This design was run with modified .lib files in place of the original ASAP7 PDK's. Gate delays, capacitances and power were changed (see the excerpt below), so these are not the results of the original ASAP7. The PDK's .lef, .gds and wire RC files are unchanged.

**src/rtl/lab4_g29_scan_mux.sv**
```systemverilog
`default_nettype none
// ============================================================================
//  Module   : lab4_g29_scan_mux
//  Purpose  : Registered N-channel multiplexer. In manual mode it presents the
//             channel picked by sel. In auto-scan mode it cycles through the
//             channels enabled in mask, showing each one for DWELL enabled
//             cycles and pulsing wrap when the scan returns to the lowest
//             enabled channel.
//  Ports    : clk    - clock, rising edge
//             rst_n  - synchronous active-low reset
//             en     - block enable (0 freezes all state, drops valid/wrap)
//             mode   - 0 = manual select, 1 = auto-scan
//             sel    - manual channel index
//             mask   - per-channel scan enable (bit i = channel i)
//             din    - flattened inputs, channel i at din[i*WIDTH +: WIDTH]
//             y      - registered selected data
//             ch     - index of the channel currently on y
//             valid  - y/ch hold a legal, selected sample
//             wrap   - one-cycle pulse when the scan wraps around
//             y_par  - even parity of y (only with LAB4_SCAN_MUX_PARITY_EN)
//  Options  : LAB4_SCAN_MUX_PARITY_EN adds the y_par output.
//  Revision : 1.0 - initial release
// ============================================================================
module lab4_g29_scan_mux #(
    parameter int WIDTH    = 8,
    parameter int CHANNELS = 4,
    parameter int DWELL    = 4,
    // Derived from CHANNELS; not meant to be overridden.
    parameter int SELW     = $clog2(CHANNELS)
) (
    input  logic                      clk,
    input  logic                      rst_n,
    input  logic                      en,
    input  logic                      mode,
    input  logic [SELW-1:0]           sel,
    input  logic [CHANNELS-1:0]       mask,
    input  logic [CHANNELS*WIDTH-1:0] din,
    output logic [WIDTH-1:0]          y,
    output logic [SELW-1:0]           ch,
    output logic                      valid,
    output logic                      wrap
`ifdef LAB4_SCAN_MUX_PARITY_EN
    ,
    output logic                      y_par
`endif
);

    localparam logic [15:0] c_DWELL_LAST = 16'(DWELL - 1);

    typedef enum logic [0:0] {
        S_MANUAL = 1'b0,
        S_SCAN   = 1'b1
    } state_t;

    state_t               r_state_q, w_state_d;
    logic [SELW-1:0]      r_ptr_q,   w_ptr_d;
    logic [15:0]          r_cnt_q,   w_cnt_d;
    // Set while scanning with an all-zero mask; the next nonzero mask restarts
    // at its lowest channel instead of continuing the old dwell.
    logic                 r_idle_q,  w_idle_d;
    logic [WIDTH-1:0]     r_y_q,     w_y_d;
    logic [SELW-1:0]      r_ch_q,    w_ch_d;
    logic                 r_valid_q, w_valid_d;
    logic                 r_wrap_q,  w_wrap_d;

    logic                 w_mask_any;
    logic                 w_above_any;
    logic [SELW-1:0]      w_low;
    logic [SELW-1:0]      w_next;

    // Out-of-range indices (non power-of-two CHANNELS) return zero.
    function automatic logic [WIDTH-1:0] f_pick(
        input logic [SELW-1:0]           idx,
        input logic [CHANNELS*WIDTH-1:0] bus
    );
        f_pick = '0;
        for (int i = 0; i < CHANNELS; i++) begin
            if (idx == SELW'(i)) f_pick = bus[i*WIDTH +: WIDTH];
        end
    endfunction

    // Lowest enabled channel, and the lowest enabled channel strictly above
    // the pointer. With nothing above, the advance falls back to the lowest
    // enabled channel, which is by definition a wrap-around.
    always_comb begin
        w_mask_any  = |mask;
        w_low       = '0;
        w_next      = '0;
        w_above_any = 1'b0;
        for (int i = CHANNELS - 1; i >= 0; i--) begin
            if (mask[i]) begin
                w_low = SELW'(i);
                if (SELW'(i) > r_ptr_q) begin
                    w_next      = SELW'(i);
                    w_above_any = 1'b1;
                end
            end
        end
        if (!w_above_any) w_next = w_low;
    end

    // Outputs follow mode directly, so a mode change shows on the next edge.
    always_comb begin
        w_state_d = r_state_q;
        w_ptr_d   = r_ptr_q;
        w_cnt_d   = r_cnt_q;
        w_idle_d  = r_idle_q;
        w_y_d     = r_y_q;
        w_ch_d    = r_ch_q;
        w_valid_d = 1'b0;
        w_wrap_d  = 1'b0;
        if (en) begin
            if (!mode) begin
                w_state_d = S_MANUAL;
                w_ptr_d   = '0;
                w_cnt_d   = '0;
                w_idle_d  = 1'b0;
                w_y_d     = f_pick(sel, din);
                w_ch_d    = sel;
                w_valid_d = (int'(sel) < CHANNELS);
            end else begin
                w_state_d = S_SCAN;
                if (!w_mask_any) begin
                    // Nothing to scan: hold y/ch, keep the dwell at zero.
                    w_idle_d = 1'b1;
                    w_cnt_d  = '0;
                end else begin
                    if (r_state_q == S_MANUAL || r_idle_q) begin
                        w_ptr_d = w_low;
                        w_cnt_d = '0;
                    end else if (r_cnt_q == c_DWELL_LAST) begin
                        w_ptr_d  = w_next;
                        w_cnt_d  = '0;
                        w_wrap_d = !w_above_any;
                    end else begin
                        w_cnt_d = r_cnt_q + 16'd1;
                    end
                    w_idle_d  = 1'b0;
                    // Live sampling: the channel is re-read every cycle.
                    w_y_d     = f_pick(w_ptr_d, din);
                    w_ch_d    = w_ptr_d;
                    w_valid_d = 1'b1;
                end
            end
        end
    end

`ifdef LAB4_SCAN_MUX_PARITY_EN
    logic r_par_q;
    always_ff @(posedge clk) begin
        if (!rst_n) r_par_q <= 1'b0;
        else        r_par_q <= ^w_y_d;
    end
    assign y_par = r_par_q;
`endif

    always_ff @(posedge clk) begin
        if (!rst_n) begin
            r_state_q <= S_MANUAL;
            r_ptr_q   <= '0;
            r_cnt_q   <= '0;
            r_idle_q  <= 1'b0;
            r_y_q     <= '0;
            r_ch_q    <= '0;
            r_valid_q <= 1'b0;
            r_wrap_q  <= 1'b0;
        end else begin
            r_state_q <= w_state_d;
            r_ptr_q   <= w_ptr_d;
            r_cnt_q   <= w_cnt_d;
            r_idle_q  <= w_idle_d;
            r_y_q     <= w_y_d;
            r_ch_q    <= w_ch_d;
            r_valid_q <= w_valid_d;
            r_wrap_q  <= w_wrap_d;
        end
    end

    assign y     = r_y_q;
    assign ch    = r_ch_q;
    assign valid = r_valid_q;
    assign wrap  = r_wrap_q;

endmodule
`default_nettype wire

```
**config.mk**
```make
export PLATFORM = asap7
export DESIGN_NAME = lab4_g29_scan_mux
export DESIGN_NICKNAME = d
export VERILOG_FILES = /design/src/rtl/lab4_g29_scan_mux.sv
export SDC_FILE = /design/constraint.sdc
export NUM_CORES = 1
export LEC_CHECK = 0
export BUFFER_PORTS_ARGS = -buffer_cell BUFx2_ASAP7_75t_R
export CAP_MARGIN = 20
export CORE_ASPECT_RATIO = 0.5
export CORE_UTILIZATION = 50
export CORNER = TC
export CTS_CLUSTER_DIAMETER = 30
export DETAILED_ROUTE_END_ITERATION = 10
export HOLD_SLACK_MARGIN = 8.0
export PLACE_DENSITY_LB_ADDON = 0.15
export SETUP_SLACK_MARGIN = 30.0
export SLEW_MARGIN = 30
export SYNTH_ARGS = -nofsm -noshare
export SYNTH_HDL_FRONTEND = slang
export SYNTH_SLANG_ARGS = --single-unit
export TC_NLDM_LIB_FILES = /design/modified/asap7sc7p5t_AO_RVT_TT_nldm_211120.lib /design/modified/asap7sc7p5t_INVBUF_RVT_TT_nldm_220122.lib /design/modified/asap7sc7p5t_OA_RVT_TT_nldm_211120.lib /design/modified/asap7sc7p5t_SIMPLE_RVT_TT_nldm_211120.lib /design/modified/asap7sc7p5t_SEQ_RVT_TT_nldm_220123.lib
```
**constraint.sdc**
```tcl
# times in ps, capacitances in fF
create_clock -name clk -period 400 [get_ports clk]
set_input_delay 80 -clock clk [delete_from_list [all_inputs] [get_ports clk]]
set_output_delay 80 -clock clk [all_outputs]
set_load 2 [all_outputs]
```
**asap7_excerpts/config.mk**
```make
# Some lines of asap7/config.mk
# The design's config.mk overrides what is set with ?=.
export DONT_USE_CELLS          = *x1p*_ASAP7* *xp*_ASAP7*
export DONT_USE_CELLS          += SDF* ICG*
export IO_PLACER_H             ?= M4
export IO_PLACER_V             ?= M5
export PLACE_DENSITY ?= 0.60
export MIN_ROUTING_LAYER       ?= M2
export MIN_CLK_ROUTING_LAYER   ?= M4
export MAX_ROUTING_LAYER       ?= M7
```
**asap7_excerpts/tech.lef**
```lef
# Some lines of asap7/lef/asap7_tech_1x_201209.lef
LAYER M2
  TYPE ROUTING ;
  DIRECTION HORIZONTAL ;
  WIDTH 0.018 ;
  PITCH 0.045 0.036 ;
END M2
LAYER M3
  TYPE ROUTING ;
  DIRECTION VERTICAL ;
  PITCH 0.036 ;
  WIDTH 0.018 ;
END M3
LAYER M4
  TYPE ROUTING ;
  DIRECTION HORIZONTAL ;
  PITCH 0.048 ;
  WIDTH 0.024 ;
END M4
LAYER M5
  TYPE ROUTING ;
  DIRECTION VERTICAL ;
  PITCH 0.048 ;
  WIDTH 0.024 ;
END M5
LAYER M6
  TYPE ROUTING ;
  DIRECTION HORIZONTAL ;
  PITCH 0.064 ;
  WIDTH 0.032 ;
END M6
LAYER M7
  TYPE ROUTING ;
  DIRECTION VERTICAL ;
  PITCH 0.064 ;
  WIDTH 0.032 ;
  TYPE ROUTING ;
  DIRECTION VERTICAL ;
END M7
# Some lines of asap7/lef/asap7sc7p5t_28_R_1x_220121a.lef
SITE asap7sc7p5t
  CLASS CORE ;
  SIZE 0.054 BY 0.270 ;
END asap7sc7p5t
```
**asap7_excerpts/setRC.tcl**
```tcl
# Some lines of asap7/setRC.tcl
# Resistance in kohm and capacitance in fF, per um of wire. Final timing uses extracted values instead.
set_layer_rc -layer M2 -resistance 4.62311E-02 -capacitance 1.84542E-01
set_layer_rc -layer M3 -resistance 3.63251E-02 -capacitance 1.53955E-01
set_layer_rc -layer M4 -resistance 2.03083E-02 -capacitance 1.89434E-01
set_layer_rc -layer M5 -resistance 1.93005E-02 -capacitance 1.71593E-01
set_layer_rc -layer M6 -resistance 1.18619E-02 -capacitance 1.76146E-01
set_layer_rc -layer M7 -resistance 1.25311E-02 -capacitance 1.47030E-01
set_wire_rc -signal -resistance 3.23151E-02 -capacitance 1.73323E-01
set_wire_rc -clock -resistance 5.13971E-02 -capacitance 1.44549E-01
```
**asap7_excerpts/modified/cells.lib**
```liberty
/* modified .lib: these are not the original PDK's values */
/* Excerpt of the modified library that the flow read. Cells: for some kinds of gate, the type with
   the most instances after synthesis (run 1). It also covers part of the worst setup path after
   layout (run 1). Some of that path's arcs have their delay table, with only the index points near
   the path's slews and loads. Of an arc's conditions, only those that set its delay on the path are
   kept. The other tables are samples, cut to their first index points. All files have the units and
   conditions of the first. Everything else is left out. */
/* /design/modified/asap7sc7p5t_AO_RVT_TT_nldm_211120.lib (modified) */
library (asap7sc7p5t_AO_RVT_TT_nldm_211120) {
  delay_model : table_lookup;
  capacitive_load_unit (1,ff);
  leakage_power_unit : "1pW";
  time_unit : "1ps";
  voltage_unit : "1V";
  nom_voltage : 0.7;
  lu_table_template (delay_template_7x7_x1) {
    variable_1 : input_net_transition;
    variable_2 : total_output_net_capacitance;
  }
  cell (AO21x1_ASAP7_75t_R) {
    area : 0.08748;
    leakage_power () {
      value : 65.5198;
    }
    pin (Y) {
      direction : output;
      function : "(A1 * A2) + (B)";
      max_capacitance : 46.08;
      timing () {
        related_pin : "B";
        timing_sense : positive_unate;
        timing_type : combinational;
        when : "(!A1 * A2)";
        cell_rise (delay_template_7x7_x1) {
          index_1 ("10, 20, 40");
          index_2 ("0.72, 1.44");
          values ( \
            "13.1874, 15.8145", \
            "15.7105, 18.3456", \
            "19.2352, 21.9121" \
          );
        }
      }
    }
    pin (A1) {
      direction : input;
      capacitance : 0.400338;
    }
    pin (A2) {
      direction : input;
      capacitance : 0.410414;
    }
    pin (B) {
      direction : input;
      capacitance : 0.410931;
    }
  }
}
/* /design/modified/asap7sc7p5t_INVBUF_RVT_TT_nldm_220122.lib (modified) */
library (asap7sc7p5t_INVBUF_RVT_TT_nldm_211120) {
  lu_table_template (delay_template_7x7_x1) {
    variable_1 : input_net_transition;
    variable_2 : total_output_net_capacitance;
  }
  cell (BUFx2_ASAP7_75t_R) {
    area : 0.0729;
    leakage_power () {
      value : 90.0412;
    }
    pin (Y) {
      direction : output;
      function : "A";
      max_capacitance : 92.16;
      timing () {
        related_pin : "A";
        timing_sense : positive_unate;
        timing_type : combinational;
        cell_rise (delay_template_7x7_x1) {
          index_1 ("5, 10");
          index_2 ("1.44, 2.88");
          values ( \
            "15.0824, 18.0353", \
            "16.6656, 19.5565" \
          );
        }
      }
    }
    pin (A) {
      direction : input;
      capacitance : 0.454137;
    }
  }
  cell (INVx1_ASAP7_75t_R) {
    area : 0.04374;
    leakage_power () {
      value : 39.9039;
    }
    pin (Y) {
      direction : output;
      function : "!A";
      max_capacitance : 46.08;
      timing () {
        related_pin : "A";
        timing_sense : negative_unate;
        timing_type : combinational;
        cell_rise (delay_template_7x7_x1) {
          index_1 ("5, 10");
          index_2 ("0.72, 1.44");
          values ( \
            "6.90715, 9.84125", \
            "8.69936, 11.6159" \
          );
        }
      }
    }
    pin (A) {
      direction : input;
      capacitance : 0.60133;
    }
  }
}
/* /design/modified/asap7sc7p5t_OA_RVT_TT_nldm_211120.lib (modified) */
library (asap7sc7p5t_OA_RVT_TT_nldm_211120) {
  lu_table_template (delay_template_7x7_x1) {
    variable_1 : input_net_transition;
    variable_2 : total_output_net_capacitance;
  }
  power_lut_template (power_template_7x7_x1) {
    variable_1 : input_transition_time;
    variable_2 : total_output_net_capacitance;
  }
  cell (OA21x2_ASAP7_75t_R) {
    area : 0.10206;
    leakage_power () {
      value : 138.701;
    }
    pin (Y) {
      direction : output;
      function : "(A1 * B) + (A2 * B)";
      max_capacitance : 92.16;
      timing () {
        related_pin : "A1";
        timing_sense : positive_unate;
        timing_type : combinational;
        cell_rise (delay_template_7x7_x1) {
          index_1 ("5, 10");
          index_2 ("1.44, 2.88");
          values ( \
            "19.7728, 23.2299", \
            "21.1985, 24.6533" \
          );
        }
      }
      internal_power () {
        related_pin : "B";
        when : "(!A1 * A2)";
        rise_power (power_template_7x7_x1) {
          index_1 ("5, 10, 20");
          index_2 ("1.44, 2.88");
          values ( \
            "0.183646, 0.192521", \
            "0.179731, 0.188338", \
            "0.175307, 0.179291" \
          );
        }
      }
    }
    pin (A1) {
      direction : input;
      capacitance : 0.493669;
    }
    pin (A2) {
      direction : input;
      capacitance : 0.520553;
    }
    pin (B) {
      direction : input;
      capacitance : 0.509662;
    }
  }
}
/* /design/modified/asap7sc7p5t_SIMPLE_RVT_TT_nldm_211120.lib (modified) */
library (asap7sc7p5t_SIMPLE_RVT_TT_nldm_211120) {
  lu_table_template (delay_template_7x7_x1) {
    variable_1 : input_net_transition;
    variable_2 : total_output_net_capacitance;
  }
  power_lut_template (power_template_7x7_x1) {
    variable_1 : input_transition_time;
    variable_2 : total_output_net_capacitance;
  }
  cell (AND2x2_ASAP7_75t_R) {
    area : 0.08748;
    leakage_power () {
      value : 109.344;
    }
    pin (Y) {
      direction : output;
      function : "(A * B)";
      max_capacitance : 92.16;
      timing () {
        related_pin : "B";
        timing_sense : positive_unate;
        timing_type : combinational;
        cell_rise (delay_template_7x7_x1) {
          index_1 ("5, 10, 20, 40");
          index_2 ("1.44, 2.88");
          values ( \
            "23.8465, 28.2896", \
            "25.8817, 30.3163", \
            "29.6308, 34.0327", \
            "35.8983, 40.4078" \
          );
        }
      }
    }
    pin (A) {
      direction : input;
      capacitance : 0.449493;
    }
    pin (B) {
      direction : input;
      capacitance : 0.489479;
    }
  }
  cell (NAND2x1_ASAP7_75t_R) {
    area : 0.08748;
    leakage_power () {
      value : 33.7571;
    }
    pin (Y) {
      direction : output;
      function : "(!A) + (!B)";
      max_capacitance : 46.08;
      timing () {
        related_pin : "B";
        timing_sense : negative_unate;
        timing_type : combinational;
        cell_fall (delay_template_7x7_x1) {
          index_1 ("10, 20, 40, 80");
          index_2 ("1.44, 2.88");
          values ( \
            "9.3498, 13.1172", \
            "11.929, 16.1486", \
            "15.3783, 21.0821", \
            "19.463, 27.3186" \
          );
        }
      }
      internal_power () {
        related_pin : "B";
        rise_power (power_template_7x7_x1) {
          index_1 ("5, 10, 20");
          index_2 ("0.72, 1.44");
          values ( \
            "0.131849, 0.137093", \
            "0.126662, 0.130771", \
            "0.12153, 0.124657" \
          );
        }
      }
    }
    pin (A) {
      direction : input;
      capacitance : 0.821852;
    }
    pin (B) {
      direction : input;
      capacitance : 0.821975;
    }
  }
  cell (NOR2x1_ASAP7_75t_R) {
    area : 0.08748;
    leakage_power () {
      value : 50.0583;
    }
    pin (Y) {
      direction : output;
      function : "(!A * !B)";
      max_capacitance : 46.08;
      timing () {
        related_pin : "A";
        timing_sense : negative_unate;
        timing_type : combinational;
        cell_rise (delay_template_7x7_x1) {
          index_1 ("5, 10, 20");
          index_2 ("0.72, 1.44");
          values ( \
            "8.9263, 11.6247", \
            "10.3724, 13.0921", \
            "12.6685, 15.6948" \
          );
        }
      }
    }
    pin (A) {
      direction : input;
      capacitance : 1.02139;
    }
    pin (B) {
      direction : input;
      capacitance : 1.03752;
    }
  }
  cell (OR2x2_ASAP7_75t_R) {
    area : 0.08748;
    pin (Y) {
      direction : output;
      function : "(A) + (B)";
      max_capacitance : 92.16;
      timing () {
        related_pin : "B";
        timing_sense : positive_unate;
        timing_type : combinational;
        cell_rise (delay_template_7x7_x1) {
          index_1 ("80, 160");
          index_2 ("1.44, 2.88");
          values ( \
            "27.8254, 30.5735", \
            "35.7412, 38.6956" \
          );
        }
      }
    }
    pin (A) {
      direction : input;
      capacitance : 0.359769;
    }
    pin (B) {
      direction : input;
      capacitance : 0.369742;
    }
  }
  cell (OR3x1_ASAP7_75t_R) {
    area : 0.08748;
    leakage_power () {
      value : 41.4903;
    }
    pin (Y) {
      direction : output;
      function : "(A) + (B) + (C)";
      max_capacitance : 46.08;
    }
    pin (A) {
      direction : input;
      capacitance : 0.419971;
    }
    pin (B) {
      direction : input;
      capacitance : 0.392674;
    }
    pin (C) {
      direction : input;
      capacitance : 0.392877;
    }
  }
  cell (XOR2x2_ASAP7_75t_R) {
    area : 0.16038;
    leakage_power () {
      value : 98.1109;
    }
    pin (Y) {
      direction : output;
      function : "(A * !B) + (!A * B)";
      max_capacitance : 92.16;
      timing () {
        related_pin : "A";
        timing_sense : positive_unate;
        timing_type : combinational;
        when : "!B";
        cell_rise (delay_template_7x7_x1) {
          index_1 ("5, 10, 20");
          index_2 ("1.44, 2.88");
          values ( \
            "17.47, 20.4328", \
            "18.3848, 21.3456", \
            "20.0812, 23.0282" \
          );
        }
      }
    }
    pin (A) {
      direction : input;
      capacitance : 0.727461;
    }
    pin (B) {
      direction : input;
      capacitance : 0.767904;
    }
  }
}
/* /design/modified/asap7sc7p5t_SEQ_RVT_TT_nldm_220123.lib (modified) */
library (asap7sc7p5t_SEQ_RVT_TT_nldm_220123) {
  lu_table_template (delay_template_7x7) {
    variable_1 : input_net_transition;
    variable_2 : total_output_net_capacitance;
  }
  power_lut_template (passive_power_template_7x1) {
    variable_1 : input_transition_time;
  }
  cell (DFFHQNx1_ASAP7_75t_R) {
    area : 0.2916;
    leakage_power () {
      value : 98.7869;
    }
    pin (QN) {
      direction : output;
      function : "IQN";
      max_capacitance : 46.08;
      timing () {
        related_pin : "CLK";
        timing_sense : non_unate;
        timing_type : rising_edge;
        cell_rise (delay_template_7x7) {
          index_1 ("5, 10, 20");
          index_2 ("2.88, 5.76, 11.52");
          values ( \
            "50.1437, 61.3221, 81.1752", \
            "51.5994, 62.7762, 82.6295", \
            "54.3367, 65.5145, 85.3675" \
          );
        }
      }
    }
    pin (CLK) {
      direction : input;
      capacitance : 0.34181;
      internal_power () {
        when : "(!D * !QN)";
        fall_power (passive_power_template_7x1) {
          index_1 ("5, 10, 20");
          values ( \
            "0.476285, 0.473436, 0.46854" \
          );
        }
      }
    }
    pin (D) {
      direction : input;
      capacitance : 0.402352;
    }
    ff (IQN,IQNN) {
      clocked_on : "CLK";
      next_state : "!D";
    }
  }
}
```
Results with the modified .lib:
The excerpt's cells in the synthesized netlist (run 1):

Cells by type
* DFFHQNx1: count 32, total area 9.331 um^2
* INVx1: count 30, total area 1.312 um^2
* NAND2x1: count 29, total area 2.537 um^2
* OA21x2: count 23, total area 2.347 um^2
* OR3x1: count 21, total area 1.837 um^2
* AND2x2: count 19, total area 1.662 um^2
* AO21x1: count 17, total area 1.487 um^2
* BUFx2: count 12, total area 0.875 um^2
* OR2x2: count 5, total area 0.437 um^2
* XOR2x2: count 2, total area 0.321 um^2
* NOR2x1: count 2, total area 0.175 um^2
* other types (19): count 93, total area 11.212 um^2
* total: count 285, total area 33.534 um^2

Slew, load and delay along the final worst setup path (run 1):

With extracted wires. A load is pins plus wire; the timer also models wire resistance, so a delay can differ from the table's value at that load.

* path kind: reg2reg
* launch clock arrival: 45.8 ps

Arcs
* DFFHQNx1: timing arc CLK -> QN, transitions rise -> rise, wire delay to the input 0.0 ps, slew at the input 16.0 ps, fanout 5, output load 2.90 fF, cell delay 53.2 ps
* AND4x1: timing arc B -> Y, transitions rise -> rise, wire delay to the input 0.2 ps, slew at the input 31.6 ps, fanout 1, output load 1.02 fF, cell delay 43.7 ps
* AND5x2: timing arc E -> Y, transitions rise -> rise, wire delay to the input 0.1 ps, slew at the input 21.4 ps, fanout 5, output load 3.67 fF, cell delay 59.0 ps
* NAND2x1: timing arc B -> Y, transitions rise -> fall, wire delay to the input 0.7 ps, slew at the input 32.5 ps, fanout 3, output load 1.99 fF, cell delay 16.0 ps
* AOI211x1: timing arc B -> Y, transitions fall -> rise, wire delay to the input 0.1 ps, slew at the input 19.4 ps, fanout 10, output load 8.83 fF, cell delay 53.3 ps
* OR2x2: timing arc B -> Y, transitions rise -> rise, wire delay to the input 0.8 ps, slew at the input 107.0 ps, fanout 4, output load 2.49 fF, cell delay 32.5 ps
* AND2x2: timing arc A -> Y, transitions rise -> rise, wire delay to the input 0.1 ps, slew at the input 14.0 ps, fanout 2, output load 1.71 fF, cell delay 27.5 ps
* AO21x1: timing arc B -> Y, transitions rise -> rise, wire delay to the input 0.2 ps, slew at the input 16.1 ps, fanout 1, output load 0.76 fF, cell delay 14.9 ps
* AND2x2: timing arc B -> Y, transitions rise -> rise, wire delay to the input 0.1 ps, slew at the input 10.5 ps, fanout 1, output load 0.48 fF, cell delay 23.1 ps

* data arrival time: 371.5 ps
* required time: 436.2 ps
* setup slack: 64.7 ps

Results with the modified .lib:
==> results of run 1 <==
-- sequential cells by signal (all words and copies together), names as in the netlist --
register	cells
r_cnt_q	16
valid	1
y	8
wrap	1
r_ptr_q	2
ch	2
r_state_q	1
r_idle_q	1
-- synthesized netlist by cell type (all sizes together), types with 3 or more instances --
cell type  number  area share
AND3           17       0.044
AND4            4       0.012
AOI21           5       0.017
NAND2          29       0.076
AND2           19       0.050
OAI21           5       0.017
BUF            18       0.049
OR4             4       0.012
NOR2            3      0.0096
OR3            21       0.055
OR2             5       0.013
AO222           6       0.031
AO32           12       0.042
OA21           23       0.070
AO221           4       0.017
AO21           17       0.044
DFFHQN         32        0.28
INV            30       0.039
OA211          22       0.077
-- worst register-to-register path: stages, from the launching register on --
cell and delay (ps):
DFFHQNx1 53, AND4x1 44, AND5x2 59, NAND2x1 17
AOI211x1 53, OR2x2 33, AND2x2 28, AO21x1 15
AND2x2 23
-- logic make-up (layout without fill, tap and decap cells) --
family,Yosys count,in the layout,share of synthesized area
and+or+nand+nor,105,105,0.2870
buffers and inverters,48,91,0.08783
AOI/OAI and AO/OA,97,97,0.3326
xor gates and xnor gates,3,3,0.01435
DFF,32,32,0.2783
-- power breakdown --
group          switching, W  internal, W  total (W)  leakage (nW)
clock             0.0000280    0.0000311  0.0000592         0.681
sequential       0.00000163    0.0000824  0.0000841          3.06
combinational     0.0000270    0.0000302  0.0000572          15.1
-- metal layers --
layer	routed length (µm)	share of wire
M6	0	0
M2	279	0.38
M7	0	0
M5	35	0.048
M3	349	0.48
M4	66	0.090
-- layout make-up --
class / instances / area share
inverter: 30 / 0.03468
multi-input combinational: 205 / 0.5618
timing repair buffer: 53 / 0.1021
clock inverter: 1 / 0.001541
clock buffer: 7 / 0.02081
sequential: 32 / 0.2466
tap: 42 / 0.03237
-- worst paths after layout --
kind                                   end  slack, ps
worst max-delay path            r_ptr_q[0]         65
worst min-delay path                  y[2]         56
worst max register to register  r_ptr_q[0]         65
worst min register to register        y[2]         56
-- stage by stage --
stage / hold WS [ps] / setup WS [ps]
after floorplan: 57.84 / 49.96
after global placement: 55.47 / 34.01
after detailed placement: 56.11 / 30.29
after CTS: 56.35 / 69.20
after global routing: 58.50 / 55.70
final: 56.18 / 64.73
==> impl_metrics.env, run 1 <==
export IMPL_diodes=0
export IMPL_grt_pass1_wl_mm=1.193
export IMPL_skew_ps=2.563
export IMPL_grtUsagem4=0.02945
export IMPL_holdBufCountCts=0
export IMPL_syn_mean_instance_area_um2=0.1177
export IMPL_ir_drop_v=0.001770
export IMPL_grt_max_degree=24
export IMPL_cp_arrival_ps=371
export IMPL_reg2reg_from="r_cnt_q[7]"
export IMPL_required_ps=436
export IMPL_hpwl_um=545
export IMPL_p_per_area_mw_per_mm2=5296
export IMPL_ys_warnings_count=1
export IMPL_finalCritPeriodShare=0.8382
export IMPL_drcViolationCount=0
export IMPL_hold_start="y[2]"
export IMPL_die_w_um=13.58
export IMPL_crit_path_frequent_cell="AND2x2"
export IMPL_drv_slew=0
export IMPL_dp_cells=362
export IMPL_ios=54
export IMPL_max_cap_viol_count=0
export IMPL_grt_pass1_vias=2760
export IMPL_rsz0062_at_grt="no"
export IMPL_rows=21
export IMPL_cts_tree="done"
export IMPL_gr_usage_m3=0.1784
export IMPL_synth_flop_cell="DFFHQNx1"
export IMPL_final_cells=370
export IMPL_slew_headroom=0.6652
export IMPL_dieArea_um2=105.8
export IMPL_tns_ps=0
export IMPL_cts_resized=0
export IMPL_io_buffer_count=53
export IMPL_critPathMaxStageDelay_ps=59
export IMPL_status="finished clean"
export IMPL_max_slew_worst_pin_slew_ps=107.1
export IMPL_netlist_cell_type_count=30
export IMPL_fin_util=0.5801
export IMPL_crit_fanout=10
export IMPL_die_height_um=7.791
export IMPL_syn_area_um2=33.53
export IMPL_grtUsageTotal=0.08841
export IMPL_place_area_um2=36.99
export IMPL_drtPass1Iterations=6
export IMPL_seq_area_um2=9.331
export IMPL_clk_pin_slew_ps=17
export IMPL_final_hold_violation_count=0
export IMPL_hold_depth=2
export IMPL_fillers=374
export IMPL_cp_depth=8
export IMPL_cts_root_buf="BUFx4"
export IMPL_layout_common_cells="BUFx2 (54), DFFHQNx1 (32), INVx1 (30), NAND2x1 (29), OA21x2 (23)"
export IMPL_start_kind="register"
export IMPL_syn_instance_count=285
export IMPL_overflow=0
export IMPL_avgRoutedWirePerCell_um=1.976
export IMPL_use_m2=0.1937
export IMPL_cts_max_level=2
export IMPL_fin_crit_ps=335.3
export IMPL_busiest_layer="M2"
export IMPL_hold_class="register to register"
export IMPL_ys_seq_area_frac=0.2783
export IMPL_leakage_nw=18.79
export IMPL_cts_buffer_depth=2
export IMPL_setup_violations=0
export IMPL_initial_core_util=0.5142
export IMPL_avgViaCountPerCell=7.643
export IMPL_fmax_ghz=2.983
export IMPL_area_growth_syn_to_layout_pct=12.83
export IMPL_ys_async_sr_fraction=0
export IMPL_clk_insertion_delay_late_ps=47
export IMPL_critPathTopFamily="simple AND/OR/NAND/NOR gates"
export IMPL_place_congestion=0.5050
export IMPL_criticalPathCategory="register to register"
export IMPL_synth_seq_cells=32
export IMPL_synth_nets=327
export IMPL_cts_sinks=32
export IMPL_crit_path_cell_trace="AND4x1 > AND5x2 > NAND2x1 > AOI211x1 > OR2x2 > AND2x2 > AO21x1 > AND2x2"
export IMPL_vias=2828
export IMPL_power_w=0.0002004
export IMPL_nNetsFinal=369
export IMPL_reg2reg_depth=8
export IMPL_layout_drive_gt1_share=0.4360
export IMPL_numCtsBuffers=5
export IMPL_final_common_cell="BUFx2"
export IMPL_endpoint_kind="register"
export IMPL_multi_input_area_um2=21.26
export IMPL_antenna_left=0
export IMPL_drt_iter0_drc=86
export IMPL_crit_path_top_delay_cell="AND5x2"
export IMPL_cp_num_buf_inv=0
export IMPL_critPathLaunch="r_cnt_q[7]"
export IMPL_core_area_um2=65.22
export IMPL_finalInstanceArea_um2=37.84
export IMPL_wirelength_um=731
export IMPL_cts_setup_buffers=0
(Power assumes the default switching activity.)
==> inputs of run 2 (changes only) <==
==> constraint.sdc (replaced) <==
# times in ps, capacitances in fF
create_clock -name clk -period 330 [get_ports clk]
set_input_delay 66 -clock clk [delete_from_list [all_inputs] [get_ports clk]]
set_output_delay 66 -clock clk [all_outputs]
set_load 2 [all_outputs]
Results with the modified .lib:
==> impl_metrics.env, run 2 (synthesis gave the netlist of run 1 again) <==
export IMPL_status="finished clean"
export IMPL_endpoint_kind="register"
export IMPL_numCtsBuffers=5
export IMPL_max_cap_viol_count=0
export IMPL_setup_violations=0
export IMPL_criticalPathCategory="register to register"
export IMPL_p_per_area_mw_per_mm2=6977
export IMPL_cts_root_buf="BUFx4"
export IMPL_antenna_left=0
export IMPL_cts_buffer_depth=2
export IMPL_fin_crit_ps=299.3
export IMPL_holdBufCountCts=0
export IMPL_drcViolationCount=0
export IMPL_grt_pass1_vias=2882
export IMPL_initial_core_util=0.5142
export IMPL_layout_drive_gt1_share=0.4726
export IMPL_crit_fanout=10
export IMPL_clk_insertion_delay_late_ps=46
export IMPL_drtPass1Iterations=4
export IMPL_vias=2975
export IMPL_grt_pass1_wl_mm=1.219
export IMPL_leakage_nw=22.21
export IMPL_reg2reg_from="r_cnt_q[13]"
export IMPL_overflow=0
export IMPL_ir_drop_v=0.003135
export IMPL_io_buffer_count=53
export IMPL_largest_register_ffs=16
export IMPL_hpwl_um=559.1
export IMPL_cp_arrival_ps=337
export IMPL_rsz0062_at_grt="yes"
export IMPL_dieArea_um2=105.8
export IMPL_cts_tree="done"
export IMPL_final_common_cell="BUFx2"
export IMPL_die_w_um=13.58
export IMPL_hold_class="register to register"
export IMPL_reg2reg_depth=8
export IMPL_diodes=0
export IMPL_avgViaCountPerCell=7.648
export IMPL_power_w=0.0002820
export IMPL_cts_sinks=32
export IMPL_place_congestion=0.5108
export IMPL_rows=21
export IMPL_cts_max_level=2
export IMPL_critPathLaunch="r_cnt_q[13]"
export IMPL_m3WireLength_um=378
export IMPL_start_kind="register"
export IMPL_fmax_ghz=3.341
export IMPL_final_hold_violation_count=0
export IMPL_wl_m4_um=65
export IMPL_drt_iter0_drc=85
export IMPL_core_area_um2=65.22
export IMPL_crit_end="y[0]"
export IMPL_rr_endpoint="y[0]"
export IMPL_top_register="r_cnt_q"
export IMPL_tns_ps=0
export IMPL_max_slew_worst_pin_slew_ps=74.34
export IMPL_avgRoutedWirePerCell_um=1.954
export IMPL_wirelength_um=760
export IMPL_layout_common_cells="BUFx2 (54), DFFHQNx1 (32), INVx1 (29), NAND2x1 (29), OA21x2 (23)"
export IMPL_rrSetupSlack_ps=31
export IMPL_finalCritPeriodShare=0.9069
export IMPL_die_height_um=7.791
export IMPL_required_ps=367
export IMPL_skew_ps=2.150
export IMPL_grtUsageTotal=0.09005
export IMPL_fillers=387
export IMPL_ios=54
export IMPL_area_growth_syn_to_layout_pct=20.52
export IMPL_nNetsFinal=388
export IMPL_slew_headroom=0.7677
export IMPL_wl_m2_um=283
export IMPL_grt_max_degree=24
export IMPL_drv_slew=0
export IMPL_clk_pin_slew_ps=17
-- run 2: changes by cell type in the layout (fill, tap and decap cells not counted), sizes merged --
cell,delta
BUF,+20
INV,-1
-- run 2: cell type report --
| class | instances | area [µm²] | area share |
|---|---|---|---|
| Timing Repair Buffer | 72 | 5.745 | 0.1421 |
| Tap cell | 42 | 1.225 | 0.03030 |
| Inverter | 30 | 1.371 | 0.03391 |
| Multi-Input combinational cell | 205 | 21.39 | 0.5292 |
| Clock buffer | 8 | 1.356 | 0.03355 |
| Sequential cell | 32 | 9.331 | 0.2309 |
-- run 2: repair_timing --
action / in CTS / in global routing
resized for setup: 2 / 1
setup buffers: 4 / 5
cloned: 0 / 1
endpoints found under the setup margin: 11 / 9
pin swaps: 7 / 3
-- run 2: metrics by stage --
step / hold slack [ps] / instance area, µm² / util / instances / setup WS [ps]
floorplan: 58.15 / 33.84 / - / 285 / 13.60
CTS: 56.53 / 39.79 / 0.6101 / 383 / 30.22
global placement: 55.45 / 37.89 / 0.5810 / 371 / 12.86
finish: 55.97 / 40.42 / 0.6197 / 389 / 30.72
detailed placement: 56.15 / 37.89 / 0.5810 / 371 / 9.182
global route: 55.24 / 40.42 / 0.6197 / 389 / 24.25
-- run 2: worst max-delay path: stages (launching register included) --
cell	delay, ps
DFFHQNx1	50
AND4x1	43
AND5x2	50
AND2x4	31
AO31x2	27
AO32x1	24
AO222x2	20
OA211x2	23
OA21x2	19
-- run 2: how the worst min path moves through the flow --
| stage | startpoint | depth (start not counted) | to | slack, ps |
|---|---|---|---|---|
| 6_report | y[2] | 2 | y[2] | 56 |
| 3_3_place_gp | y[5] | 2 | y[5] | 55 |
| 2_1_floorplan | r_cnt_q[14] | 2 | r_cnt_q[14] | 58 |
| 3_5_place_dp | y[5] | 2 | y[5] | 56 |
| 5_1_grt | rst_n | 2 | ch[0] | 55 |
| 4_1_cts | y[5] | 2 | y[5] | 57 |
-- run 2: routing by layer --
metal / share of wire / vias up / GRT usage
M1: - / 1165 / -
M2: 0.37 / 1576 / 0.1944
M3: 0.50 / 185 / 0.1892
M4: 0.086 / 49 / 0.02983
M5: 0.042 / 0 / 0.02391
M6: 0 / 0 / 0
M7: 0 / - / 0
-- run 2: report_power, final --
group | leakage [nW] | switching, W | internal (W)
Clock | 1.27 | 0.0000356 | 0.0000712
Sequential | 3.06 | 0.00000201 | 0.0000998
Combinational | 17.9 | 0.0000339 | 0.0000394
==> inputs of run 3 (changes only) <==
==> constraint.sdc (replaced) <==
# times in ps, capacitances in fF
create_clock -name clk -period 350 [get_ports clk]
set_input_delay 70 -clock clk [delete_from_list [all_inputs] [get_ports clk]]
set_output_delay 70 -clock clk [all_outputs]
set_load 2 [all_outputs]
Results with the modified .lib:
==> impl_metrics.env, run 3 (synthesis gave the netlist of run 1 again) <==
export IMPL_status="finished clean"
export IMPL_vias=2863
export IMPL_area_growth_syn_to_layout_pct=15.22
export IMPL_dieArea_um2=105.8
export IMPL_start_kind="register"
export IMPL_wirelength_um=739
export IMPL_skew_ps=2.327
export IMPL_reg2reg_depth=8
export IMPL_final_common_cell="BUFx2"
export IMPL_cp_num_buf_inv=0
export IMPL_grt_pass1_wl_mm=1.186
export IMPL_cts_max_level=2
export IMPL_numCtsBuffers=5
export IMPL_layout_common_cells="BUFx2 (54), DFFHQNx1 (32), INVx1 (29), NAND2x1 (29), OA21x2 (23)"
export IMPL_largest_register_ffs=16
export IMPL_min_to="y[1]"
export IMPL_critPathLaunch="r_cnt_q[13]"
export IMPL_rr_endpoint="y[6]"
export IMPL_setup_violations=0
export IMPL_leakage_nw=19.78
export IMPL_slew_headroom=0.7687
export IMPL_place_ws_ps=22.46
export IMPL_holdBufCountCts=0
export IMPL_max_slew_worst_pin_slew_ps=74.01
export IMPL_clk_pin_slew_ps=17
export IMPL_ir_drop_v=0.002428
export IMPL_place_congestion=0.5167
export IMPL_rows=21
export IMPL_drt_iter0_drc=90
export IMPL_finalCritPeriodShare=0.8931
export IMPL_reg2reg_from="r_cnt_q[13]"
export IMPL_initial_core_util=0.5142
export IMPL_cp_arrival_ps=350
export IMPL_swShare=0.2847
export IMPL_hold_class="register to register"
export IMPL_p_int_w=0.0001654
export IMPL_endpoint_kind="register"
export IMPL_avgRoutedWirePerCell_um=1.960
export IMPL_die_height_um=7.791
export IMPL_crit_path_cell_trace="AND4x1 > AND5x2 > AND2x4 > AO31x2 > AO32x1 > AO222x2 > OA211x2 > OA21x2"
export IMPL_cts_tree="done"
export IMPL_fillers=389
export IMPL_critPathTopFamily="simple AND/OR/NAND/NOR gates"
export IMPL_critPathMaxStageDelay_ps=59
export IMPL_diodes=0
export IMPL_crit_fanout=10
export IMPL_tns_ps=0
export IMPL_place_area_um2=37.49
export IMPL_die_w_um=13.58
export IMPL_finalInstanceArea_um2=38.64
export IMPL_combPwrFrac=0.289
export IMPL_crit_path_top_delay_cell="AND5x2"
export IMPL_drtPass1Iterations=4
export IMPL_drv_slew=0
export IMPL_hold_start="y[1]"
export IMPL_cts_sinks=32
export IMPL_hold_depth=2
export IMPL_p_per_area_mw_per_mm2=5984
export IMPL_grt_pass1_vias=2768
export IMPL_clk_insertion_delay_late_ps=46
export IMPL_ios=54
export IMPL_top_register="r_cnt_q"
export IMPL_cts_root_buf="BUFx4"
export IMPL_grtUsageTotal=0.08776
export IMPL_layout_drive_gt1_share=0.4537
export IMPL_clock_power_share=0.296
export IMPL_fmax_ghz=3.199
export IMPL_avgViaCountPerCell=7.594
export IMPL_p_sw_w=0.00006582
export IMPL_rrSetupSlack_ps=37
export IMPL_seq_power_share=0.415
export IMPL_grt_max_degree=24
export IMPL_hpwl_um=552.5
export IMPL_criticalPathCategory="register to register"
export IMPL_antenna_left=0
export IMPL_fin_crit_ps=312.6
export IMPL_max_cap_viol_count=0
export IMPL_drcViolationCount=0
export IMPL_nNetsFinal=376
export IMPL_required_ps=387
export IMPL_io_buffer_count=53
export IMPL_rsz0062_at_grt="no"
export IMPL_overflow=0
export IMPL_setup_ws_ps=37.43
export IMPL_final_hold_violation_count=0
export IMPL_core_area_um2=65.22
export IMPL_cts_buffer_depth=2
run 3: cell types whose count changed in the layout (fill, tap and decap cells not counted):
cell / before / now
INVx2: 0 / 1
BUFx10: 2 / 1
BUFx24: 1 / 0
AND2x2: 17 / 18
AND2x4: 2 / 1
BUFx6f: 4 / 1
BUFx3: 14 / 6
run 3: stage by stage:
stage | total power (W) | instances | utilization | hold WS [ps]
6_report | 0.0002312 | 377 | 0.5924 | 55.95
5_1_grt | 0.0002392 | 377 | 0.5924 | 58.20
4_1_cts | 0.0002318 | 376 | 0.5900 | 56.44
3_5_place_dp | 0.0001649 | 367 | 0.5748 | 56.07
3_3_place_gp | 0.0001642 | 367 | 0.5748 | 55.40
2_1_floorplan | 0.0001517 | 285 | - | 58.27
run 3: power groups by stage:
stage / Sequential, W / Combinational, W / Clock (W)
after floorplan: 0.0000989 / 0.0000529 / 0
final: 0.0000960 / 0.0000668 / 0.0000684
after detailed placement: 0.0000991 / 0.0000658 / 0
after global routing: 0.0000961 / 0.0000702 / 0.0000729
after CTS: 0.0000961 / 0.0000667 / 0.0000691
after global placement: 0.0000991 / 0.0000652 / 0
run 3: worst max-delay path by stage:
stage | to | cells past startpoint | slack, ps
after global routing | y[1] | 8 | 31
after floorplan | r_cnt_q[15] | 9 | 30
final | y[6] | 8 | 37
after detailed placement | r_cnt_q[15] | 9 | 22
after global placement | r_cnt_q[15] | 9 | 24
after CTS | y[4] | 8 | 33
run 3: final cells by class:
cell class / instances / area, µm² / share of cell area
Sequential cell: 32 / 9.331 / 0.2415
Clock buffer: 7 / 0.7873 / 0.02038
Timing Repair Buffer: 60 / 4.534 / 0.1174
Inverter: 30 / 1.371 / 0.03547
Clock inverter: 1 / 0.05832 / 0.001509
Tap cell: 42 / 1.225 / 0.03170
Multi-Input combinational cell: 205 / 21.33 / 0.5521
run 3: timing repair:
action,in CTS,in global routing
setup endpoints to repair,4,5
gates resized for setup,0,2
setup buffers,1,1
pin swaps,1,0
run 3: layer usage:
| layer | track usage | part of all wire | vias to the layer above | wire [µm] |
|---|---|---|---|---|
| M1 | - | - | 1141 | - |
| M2 | 0.1834 | 0.37 | 1471 | 274 |
| M3 | 0.1852 | 0.48 | 199 | 354 |
| M4 | 0.02945 | 0.096 | 52 | 71 |
| M5 | 0.02936 | 0.051 | 0 | 38 |
| M6 | 0 | 0 | 0 | 0 |
| M7 | 0 | 0 | - | 0 |
run 3: worst reg2reg max path, stage delays in order (launching register included):
cell and delay [ps]:
DFFHQNx1 52, AND4x1 42, AND5x2 59, AND2x4 34, AO31x2 28, AO32x1 25
AO222x2 20, OA211x2 23, OA21x2 19
